`src/rtl/seg7_scan_driver.sv`:
```
// Multiplexed common-anode 7-segment driver with a sequential
// double-dabble BCD converter, hex pass-through and anti-ghost blanking.
module seg7_scan_driver #(
    parameter int DIGITS    = 4,
    parameter int DATA_W    = 16,
    parameter int SCAN_CYC  = 50000,
    parameter int BLANK_CYC = 16
) (
    input  logic              clk,
    input  logic              rst_n,
    input  logic [DATA_W-1:0] in_data,
    input  logic              in_valid,
    output logic              in_ready,
    input  logic              hex_mode,
    input  logic              lzb,
    output logic              ovf,
    output logic [DIGITS-1:0] cs,
    output logic [7:0]        dx
);

    localparam int BW = 4 * (DIGITS + 1);
    localparam int XW = DATA_W + 4 * DIGITS;
    localparam int CW = $clog2(DATA_W + 1);
    localparam int DW = $clog2(SCAN_CYC + 1);
    localparam int IW = $clog2(DIGITS);

    typedef enum logic [1:0] {
        IDLE,
        CONV,
        DONE
    } state_t;

    state_t state, state_nxt;

    logic              xfer;
    logic [DATA_W-1:0] data_q;
    logic              hex_q;
    logic              lzb_q;
    logic [BW-1:0]     bcd_q;
    logic [BW-1:0]     adj;
    logic [CW-1:0]     iter;
    logic              spill_q;
    logic [XW-1:0]     ext;
    logic              hex_ovf;

    logic [3:0]        dig_q [DIGITS];
    logic              lzb_d;
    logic              ovf_q;
    logic [7:0]        code  [DIGITS];
    logic [DIGITS-1:0] blank;
    logic              zero_run;

    logic [DW-1:0]     dwell;
    logic [IW-1:0]     idx;
    logic [DIGITS-1:0] cs_q;
    logic [7:0]        dx_q;

    function automatic logic [7:0] seg7(input logic [3:0] n);
        logic [7:0] s;
        unique case (n)
            4'h0: s = 8'hC0;
            4'h1: s = 8'hF9;
            4'h2: s = 8'hA4;
            4'h3: s = 8'hB0;
            4'h4: s = 8'h99;
            4'h5: s = 8'h92;
            4'h6: s = 8'h82;
            4'h7: s = 8'hF8;
            4'h8: s = 8'h80;
            4'h9: s = 8'h90;
            4'hA: s = 8'h88;
            4'hB: s = 8'h83;
            4'hC: s = 8'hC6;
            4'hD: s = 8'hA1;
            4'hE: s = 8'h86;
            default: s = 8'h8E;
        endcase
        return s;
    endfunction

    assign in_ready = (state == IDLE);
    assign xfer     = in_valid & in_ready;
    assign ovf      = ovf_q;
    assign cs       = cs_q;
    assign dx       = dx_q;

    always_ff @(posedge clk or negedge rst_n) begin
        if (!rst_n) state <= IDLE;
        else        state <= state_nxt;
    end

    always_comb begin
        state_nxt = state;
        unique case (state)
            IDLE: if (xfer) state_nxt = CONV;
            CONV: if (hex_q || iter == CW'(DATA_W - 1)) state_nxt = DONE;
            DONE: state_nxt = IDLE;
            default: state_nxt = IDLE;
        endcase
    end

    // Add-3 correction on every nibble ahead of the shift
    always_comb begin
        adj = bcd_q;
        for (int k = 0; k < DIGITS + 1; k++) begin
            if (bcd_q[4*k +: 4] >= 4'd5) adj[4*k +: 4] = bcd_q[4*k +: 4] + 4'd3;
        end
    end

    assign ext     = XW'(data_q);
    assign hex_ovf = |ext[XW-1:4*DIGITS];

    always_ff @(posedge clk or negedge rst_n) begin
        if (!rst_n) begin
            data_q  <= '0;
            hex_q   <= 1'b0;
            lzb_q   <= 1'b0;
            bcd_q   <= '0;
            iter    <= '0;
            spill_q <= 1'b0;
        end else if (state == IDLE) begin
            if (xfer) begin
                data_q  <= in_data;
                hex_q   <= hex_mode;
                lzb_q   <= lzb;
                bcd_q   <= '0;
                iter    <= '0;
                spill_q <= 1'b0;
            end
        end else if (state == CONV) begin
            if (hex_q) begin
                bcd_q   <= BW'(ext[4*DIGITS-1:0]);
                spill_q <= hex_ovf;
            end else begin
                // A carry out of the guard nibble means the value is far too big
                bcd_q   <= {adj[BW-2:0], data_q[DATA_W-1]};
                spill_q <= spill_q | adj[BW-1];
                data_q  <= data_q << 1;
                iter    <= iter + 1'b1;
            end
        end
    end

    always_ff @(posedge clk or negedge rst_n) begin
        if (!rst_n) begin
            for (int i = 0; i < DIGITS; i++) dig_q[i] <= 4'd0;
            lzb_d <= 1'b0;
            ovf_q <= 1'b0;
        end else if (state == DONE) begin
            for (int i = 0; i < DIGITS; i++) dig_q[i] <= bcd_q[4*i +: 4];
            lzb_d <= lzb_q;
            ovf_q <= spill_q | (|bcd_q[BW-1 -: 4]);
        end
    end

    always_comb begin
        zero_run = 1'b1;
        blank    = '0;
        for (int i = DIGITS - 1; i > 0; i--) begin
            zero_run = zero_run && (dig_q[i] == 4'd0);
            blank[i] = zero_run && lzb_d;
        end
        for (int i = 0; i < DIGITS; i++) begin
            if (ovf_q)         code[i] = 8'hBF;
            else if (blank[i]) code[i] = 8'hFF;
            else               code[i] = seg7(dig_q[i]);
        end
    end

    always_ff @(posedge clk or negedge rst_n) begin
        if (!rst_n) begin
            dwell <= '0;
            idx   <= '0;
            cs_q  <= '1;
            dx_q  <= 8'hFF;
        end else begin
            if (dwell == DW'(SCAN_CYC - 1)) begin
                dwell <= '0;
                idx   <= (idx == IW'(DIGITS - 1)) ? '0 : idx + 1'b1;
            end else begin
                dwell <= dwell + 1'b1;
            end
            // Blank window lets the previous digit's driver turn off first
            if (dwell < DW'(BLANK_CYC)) begin
                cs_q <= '1;
                dx_q <= 8'hFF;
            end else begin
                cs_q <= ~(DIGITS'(1) << idx);
                dx_q <= code[idx];
            end
        end
    end

endmodule

```
`config.mk`:
```
export PLATFORM = asap7
export DESIGN_NAME = seg7_scan_driver
export DESIGN_NICKNAME = d
export VERILOG_FILES = /design/src/rtl/seg7_scan_driver.sv
export SDC_FILE = /design/constraint.sdc
export NUM_CORES = 1
export LEC_CHECK = 0
export ABC_AREA = 0
export BUFFER_PORTS_ARGS = -buffer_cell BUFx4_ASAP7_75t_R
export CAP_MARGIN = 20
export CORE_ASPECT_RATIO = 0.9
export CORE_MARGIN = 1
export CORE_UTILIZATION = 63
export CORNER = BC
export CTS_BUF_LIST = BUFx2_ASAP7_75t_R
export CTS_CLUSTER_SIZE = 8
export DETAILED_ROUTE_END_ITERATION = 12
export GPL_ROUTABILITY_DRIVEN = 0
export PLACE_DENSITY = 0.84
export SKIP_CTS_REPAIR_TIMING = 1
export SYNTH_ARGS = -nofsm -noshare
export SYNTH_HDL_FRONTEND = slang
export SYNTH_SLANG_ARGS = --single-unit
```
`constraint.sdc`:
```
# times in ps, capacitances in fF
create_clock -name clk -period 230 [get_ports clk]
set_clock_uncertainty 5 [all_clocks]
set_input_delay 23 -clock clk [delete_from_list [all_inputs] [get_ports clk]]
set_output_delay 23 -clock clk [all_outputs]
set_load 2 [all_outputs]
```
* Word-level counts from Yosys, hierarchy flattened *
Memories as Yosys holds them, arrays and structs flattened.
Cells that the tools add are included.

cells by class
  shifts and indexed selects = 1
  magnitude comparators = 7
  div/mod/pow operators = 0
  reductions and logical operators = 16
  bitwise gates (word level) = 5
  equality and inequality tests = 8
  add/subtract/negate cells = 8
  mux-type cells = 38
  multipliers = 0

operators by type and width
  cell                   count
  $mux 16                5
  $mux 20                4
  $mux 8                 10
  $mux 4                 6
  $add 4x2->4 const B    5
  $ge 4x3->1 const B     5
  $mux 5                 4
  $add 16x1->16 const B  1
  $bmux 8 s2             1
  $eq 16x16->1 const B   1
  $lt 16x5->1 const B    1
  $logic_not 4->1        3
  $mux 2                 3
  $reduce_and 2->1       3
  $add 5x1->5 const B    1
  $eq 5x4->1 const B     1
  $logic_and 1x1->1      5
  $eq 2x2->1 const B     2
  $mux 1                 4
  $ne 2x2->1 const B     2
  $not 4->4              1
  $pmux 2 s2             1
  $reduce_or 4->1        1
  $shl 1x2->4 const A    1
  other kinds (11)       12

word-level totals
  memories kept = 4
  ROM bits = 448
  output and inout port bits = 14
  input port bits = 21
  register bits = 94
  RAM bits = 0
  latch bits = 0

memories
  name             words  bits a word  read ports  clocked after memory_dff  write ports  line  text
  (no name shown)  16     7            1           0                         0            60    unique case (n)
  (no name shown)  16     7            1           0                         0            60
  (no name shown)  16     7            1           0                         0            60
  (no name shown)  16     7            1           0                         0            60

* Depth between registers and ports, before layout *
Gate-level depths: netlist (run 1).

  word-level depth = 10
  depth in mapped cells = 7
  gate-level depth less buffers = 5

* Worst setup path after synthesis (run 1) *
Ideal clock, no wire load.

  kind = reg2reg
  start = register dwell[0]
  end = register dwell[15]
  path buffers = 1
  cell stages (with the launch flop) = 7
  slack = 10.7 ps
  period minus slack after synthesis = 219.3 ps
  arrival = 199.7 ps
  required time = 210.3 ps
  cells stage by stage = DFFASRHQNx1 -> OR5x1 -> BUFx3 -> OR4x1 -> OR3x1 -> XOR2x2 -> AND2x2

between the ends
  longest elaborated chain between the ends = 2

RTL lines
  item                                                  line      text
  from (decl)                                           53        logic [DW-1:0] dwell;
  from (signal assigned)                                181       dwell <= dwell + 1'b1;
  $add 16x1->16 / $eq 16x16->1 (equally long branches)  181, 177
  $mux 16 (*)                                           177       if (dwell == DW'(SCAN_CYC - 1)) begin

Every way passes the cells marked *; elsewhere a longest branch is shown, timed or not.
A chain may end at the register's enable or synchronous reset.

* Worst setup path in the final report (run 1) *
  start = register state[0]
  end = register data_q[15]

between the ends
  longest elaborated chain between the ends = 4

RTL lines
  item                               line     text
  from (decl)                        33       state_t state, state_nxt;
  from (signal assigned)             89       else state <= state_nxt;
  $logic_not 2->1                    81, 121
  $and 1x1->1                        82       assign xfer = in_valid & in_ready;
  $ne 2x1->1 (no source line)        n/a
  $reduce_and 3->1 (no source line)  n/a
  to (signal assigned)               123      data_q <= in_data;
  to (signal assigned)               138      data_q <= data_q << 1;
  to (decl)                          36       logic [DATA_W-1:0] data_q;

Several ways; a longest one is shown, not always the timed one.

==> results of run 1 <==
==> cell families after synthesis <==
| logic type | after synthesis | share of synthesized area [%] |
|---|---|---|
| AND/OR/NAND/NOR | 189 | 20.05 |
| flip-flops | 93 | 41.62 |
| other | 1 | 0.05164 |
| AO/OA/AOI/OAI | 194 | 26.52 |
| XOR/XNOR | 21 | 3.976 |
| adder cells (fa/ha/maj) | 4 | 0.6196 |
| buffers and inverters | 99 | 7.160 |
==> cell type report <==
| class | count | area (µm²) |
|---|---|---|
| Clock inverter | 6 | 0.6561 |
| Tie cell | 94 | 4.112 |
| Tap cell | 80 | 2.333 |
| Inverter | 51 | 2.231 |
| Fill cell | 681 | 34.06 |
| Sequential cell | 93 | 35.25 |
| Clock buffer | 10 | 0.7290 |
| Timing Repair Buffer | 93 | 8.354 |
| Multi-Input combinational cell | 408 | 43.49 |
==> stage by stage <==
stage | cells | hold WS (ps)
2_1_floorplan | 694 | -7.792
3_3_place_gp | 789 | 36.16
3_5_place_dp | 789 | 36.46
4_1_cts | 805 | -20.12
5_1_grt | 835 | 1.244
6_report | 835 | 2.427
==> worst min-delay path, stage by stage <==
cell   delay (ps)
BUFx2          10
BUFx2          11
BUFx4          36
==> placed cells by master (no fill, tap or decap), types with 6 or more instances in the layout <==
| cell type | netlist | layout |
|---|---|---|
| TIEHIx1 | 1 | 94 |
| AO21x1 | 48 | 48 |
| AO32x1 | 7 | 7 |
| BUFx3 | 3 | 33 |
| AND2x2 | 26 | 26 |
| AO221x1 | 9 | 9 |
| OR4x1 | 10 | 10 |
| AO31x2 | 6 | 6 |
| AND3x1 | 23 | 23 |
| AOI21x1 | 21 | 21 |
| INVx1 | 51 | 51 |
| OA21x2 | 38 | 38 |
| DFFASRHQNx1 | 93 | 93 |
| OAI21x1 | 8 | 8 |
| OR2x2 | 12 | 11 |
| BUFx4 | 0 | 32 |
| XOR2x2 | 14 | 14 |
| NOR2x1 | 22 | 22 |
| BUFx2 | 41 | 35 |
| OR3x1 | 36 | 36 |
| XNOR2x2 | 7 | 7 |
| AND4x1 | 6 | 6 |
| NAND2x1 | 47 | 46 |
| OAI22x1 | 15 | 15 |
| OA211x2 | 31 | 31 |
==> registers in the layout, summed over array words and instances (netlist names) <==
| signal | count |
|---|---|
| state | 2 |
| iter | 5 |
| spill_q | 1 |
| bcd_q | 20 |
| idx | 2 |
| dwell | 16 |
| cs | 4 |
| ovf | 1 |
| hex_q | 1 |
| lzb_d | 1 |
| dx | 7 |
| data_q | 16 |
| dig_q | 16 |
| lzb_q | 1 |
==> metal layers <==
layer,part of all wire [%],track usage (%),vias to the layer above
M1,-,-,2313
M2,36,22.93,3372
M3,53,22.01,334
M4,9.1,2.786,25
M5,1.9,2.725,0
M6,0,0,0
M7,0,0,-
==> cells in the mapped netlist (all sizes together) (9+ instances only) <==
cell type | number | share of area [%]
BUF | 48 | 4.5
OAI22 | 15 | 2.6
NOR2 | 22 | 2.3
DFFASRHQN | 93 | 42
OR3 | 37 | 3.9
AND3 | 23 | 2.4
AO21 | 48 | 5.0
OA211 | 31 | 4.3
AO221 | 10 | 1.7
OR4 | 10 | 1.2
NAND2 | 47 | 4.9
XOR2 | 14 | 2.7
AOI21 | 21 | 2.9
OR2 | 12 | 1.2
AND2 | 26 | 2.7
AND4 | 9 | 1.1
INV | 51 | 2.6
OA21 | 38 | 4.6
==> power groups by stage <==
| stage | clock [mW] | combinational [mW] | sequential [mW] |
|---|---|---|---|
| final | 0.287 | 2.22 | 1.13 |
| after global routing | 0.305 | 2.32 | 1.15 |
| after CTS | 0.289 | 2.16 | 1.14 |
| after floorplan | 0 | 2.05 | 1.03 |
| after global placement | 0 | 2.13 | 1.15 |
| after detailed placement | 0 | 2.16 | 1.15 |
==> path summary, 6_finish.rpt <==
path | endpoint | slack (ps)
hold reg to reg | data_q[14]$_DFFE_PN0P_ | 37
max in group asynchronous | cs[0]$_DFF_PN1_ | 132
setup reg to reg | data_q[15]$_DFFE_PN0P_ | 9
setup / recovery | data_q[15]$_DFFE_PN0P_ | 9
hold / removal | dig_q[0]$_DFFE_PN0P_ | 2
min in group clk | data_q[0]$_DFFE_PN0P_ | 5
==> run metrics, run 1 <==
M4 Wirelength=136 µm; wire length per cell=1.792 µm; Lkg Pwr=48.94 nW; Critical Path Start Type=flop; RR Startpoint=state[0]$_DFFE_PN0P_; Via density=7.238; Post-synth ARST share=100.0%; maximum VDD drop=12.58 mV; H-tree depth=3; Final #Nets=771; Syn Area/Cell=0.1409 µm²; Die W=14.22 µm; Setup CP Type=reg -> reg; Ys Warns=1; combinational share of power=61.0%; DP Worst Slack=24.90 ps; Layout area overhead=14.70%; DR pass1 iterations=4; worst skew pair latency=52 ps; CP Cell Sequence=BUFx3 > BUFx3 > AND3x1 > NOR2x1 > BUFx3 > AOI21x1; core area=131.2 µm²; TritonCTS clock tree=built; die height=13 µm; clock power share=7.9%; sequential element share of the synthesized area=41.62%; Sw Ratio=42.93%; R2R depth=6; status=finished, final reports clean; number of global-route vias before repair=5433; required time worst endpoint=262 ps; synth unique cells=35; grt ovf=0; number of max-cap violations=0; Post-synth top flop=DFFASRHQNx1; element type at the critical path end=flop; Initial Utilization=64.56%; Detail Placement HPWL=1109 µm; slowest stage cell, crit path=DFFASRHQNx1; WL M3=790 µm; CTS clk-pin slew, worst paths=34 ps; first-pass GRT wire length=2505 µm; Mapped Area=84.71 µm²; Power Density=37500 nW/µm²; CP arrival=253 ps; critical path's largest stage delay=58 ps; internal power=2.079 mW; Slew headroom=45.06%; net load switching power=1.564 mW; IO Port Bufs=33; GRT Util Overall=10.31%; CP startpoint=state[0]$_DFFE_PN0P_; fin. max-slew vios=0; Routed WL=1496 µm; Critical Path Stages=6; CTS root buffer=BUFx2; clock sink total=93; vias post-DR=6044; DRT M2 WL=539 µm; Hold WC Path Type=in -> async; Ports=35; sequential share of power=31.1%; post-route ant nets=0; Final WS setup=8.899 ps; Hold Vio Cnt, Final=0; setup TNS=0 ps; ant diodes=0; Longest Clk Path Bufs=2; Post-route DRC=0; Least-Margin Pin Slew=175.8 ps; cts bufs inserted=9; RSZ-0062 raised after global routing=false; row count=40; Final Cycle Share=96.13%; synthesized netlist cell count=601; Power Total=3.644 mW; Die Area=184.9 µm²; Core Util, Final=74.04%; initial DRC count=176; Seq cells post-synth=93; Worst Path Buf+Inv=3; min Tclk post-route=221.1 ps; Peak Freq=4523 MHz; Most common cell on crit path=BUFx3; Placement Cell Area=93.33 µm²; Setup Viol. Count Final=0; share of cells above drive strength 1=33.64%; design area=97.16 µm²; largest net degree at the start of global routing=67; Crit Path Max Fanout=16; Largest delay share family, worst path=buffers and inverters
Note: power is estimated with default switching activity, not from simulation.
==> run 2: changes to the inputs <==
==> constraint.sdc (replaced) <==
# times in ps, capacitances in fF
create_clock -name clk -period 230 [get_ports clk]
set_clock_uncertainty 5 [all_clocks]
set_input_delay 57.5 -clock clk [delete_from_list [all_inputs] [get_ports clk]]
set_output_delay 57.5 -clock clk [all_outputs]
set_load 2 [all_outputs]
==> run 2 against run 1 <==
  * Non-clock buffer count shrank 23
  * Hold slack gained 2.9 ps
  * Critical path depth fell by 3
  * First-iteration DRC count decreased by 14%
  * Sequential power barely moved
  * Routed wire length decreased by 4.3%
  * Critical path type is now reg -> out
  * Largest cell class unchanged
  * Largest power group unchanged
==> run metrics, run 2 (same netlist as run 1, synthesis figures left out) <==
Setup CP Type=reg -> out; Critical Path Start Type=flop; max FFs per register=20 (unchanged); core area=131.2 µm² (unchanged); Initial Utilization=64.56% (unchanged); Slew headroom=68.68% (+24 points); Power Density=38090 nW/µm² (+1.6%); number of max-cap violations=0 (unchanged); Via density=7.286 (+0.65%); Power Total=3.627 mW (-0.45%); slowest stage cell, crit path=DFFASRHQNx1; cts bufs inserted=9 (unchanged); min Tclk post-route=220.2 ps (-0.9114 ps); Hold WC Path Type=in -> async; critical path's largest stage delay=54 ps (-4 ps); H-tree depth=3 (unchanged); Detail Placement HPWL=1100 µm (-0.88%); Largest Register=bcd_q; fin. max-slew vios=0 (unchanged); Crit Path Max Fanout=4 (-12); TritonCTS clock tree=built; GRT Util Overall=9.954% (-0.36 points); RSZ-0062 raised after global routing=false; maximum VDD drop=10.41 mV (-17%); worst skew pair latency=51 ps (about the same); share of cells above drive strength 1=31.69% (-1.9 points); Layout area overhead=12.43%; IO Port Bufs=33 (unchanged); post-route ant nets=0 (unchanged); WL M3=755 µm (-4.4%); Peak Freq=4542 MHz (+0.41%); M4 Wirelength=157 µm (+15%); clock sink total=93 (unchanged); leading cell type in the layout, fill and taps excluded=TIEHIx1; Post-route DRC=0 (unchanged); Final #Nets=748 (-3.0%); DR pass1 iterations=4 (unchanged); DRT M2 WL=504 µm (-6.5%); Lkg Pwr=47.79 nW (-2.4%); Longest Clk Path Bufs=2 (unchanged); Hold Vio Cnt, Final=0 (unchanged); CP Cell Sequence=NAND2x1 > INVx2 > BUFx4; row count=40 (unchanged); number of global-route vias before repair=5247 (-3.4%); first-pass GRT wire length=2405 µm (-4.0%); commonest non-fill, non-tap cells in the layout=TIEHIx1, DFFASRHQNx1, INVx1, AO21x1, NAND2x1; vias post-DR=5916 (-2.1%); ant diodes=0 (unchanged); status=finished, final reports clean; Final Cycle Share=95.73% (-0.40 points); Least-Margin Pin Slew=100.2 ps (-75.59 ps); initial DRC count=152 (-14%); Core Util, Final=72.58% (-1.5 points); CTS root buffer=BUFx2; CP arrival=158 ps (-96 ps); CTS clk-pin slew, worst paths=33 ps (about the same); element type at the critical path end=primary output; Routed WL=1432 µm (-4.3%); largest net degree at the start of global routing=43 (-36%); Ports=35 (unchanged); wire length per cell=1.764 µm (-1.6%); setup TNS=0 ps (unchanged); Die W=14.22 µm (unchanged); Die Area=184.9 µm² (unchanged); Setup Viol. Count Final=0 (unchanged); worst hold slack=5.279 ps (+2.852 ps); required time worst endpoint=168 ps (-95 ps); die height=13 µm (unchanged); grt ovf=0 (unchanged)
## run 2: power by group
part | switching (mW) | total (mW) | internal, mW
clock | 0.212 | 0.287 | 0.0754
sequential | 0.262 | 1.12 | 0.859
combinational | 1.08 | 2.22 | 1.14
## run 2: layout make-up
cell class                      instances  area (µm²)
Multi-Input combinational cell        408       43.35
Fill cell                             662       35.98
Sequential cell                        93       35.25
Timing Repair Buffer                   70       6.721
Tie cell                               94       4.112
Tap cell                               80       2.333
Inverter                               51       2.260
Clock buffer                           10      0.7290
Clock inverter                          6      0.4811
## run 2: per-stage QoR
step,cell area [µm²],std cells,setup WS (ps)
final,95.24,812,9.810
after global routing,95.24,812,0.7244
after CTS,94.95,809,-8.845
after detailed placement,93.73,793,26.88
after global placement,93.73,793,28.62
after floorplan,88.78,694,10.65
## run 2: worst max-delay path, delay by kind of cell, from the launching register on
kind	cells	cell delay (ps)
flops	1	54
buf+inv	2	31
simple gates	1	20
## run 2: routing by layer
metal | vias to the layer above | part of all wire (%) | GRT usage (%)
M7 | - | 0 | 0
M1 | 2267 | - | -
M2 | 3240 | 35 | 22.90
M3 | 389 | 53 | 20.73
M5 | 0 | 1.1 | 1.717
M6 | 0 | 0 | 0
M4 | 20 | 11 | 3.422
## run 2: path summary, 6_finish.rpt
path / from / end / slack (ps) / depth (start not counted)
setup / recovery: state[0]$_DFFE_PN0P_ / in_ready / 10 / 3
hold / removal: rst_n / bcd_q[13]$_DFFE_PN0P_ / 5 / 1
setup reg to reg: dwell[6]$_DFF_PN0_ / dwell[15]$_DFF_PN0_ / 20 / 5
hold reg to reg: data_q[15]$_DFFE_PN0P_ / data_q[15]$_DFFE_PN0P_ / 37 / 1
max in group asynchronous: rst_n / dwell[5]$_DFF_PN0_ / 144 / 2
min in group clk: lzb / lzb_q$_DFFE_PN0P_ / 17 / 2
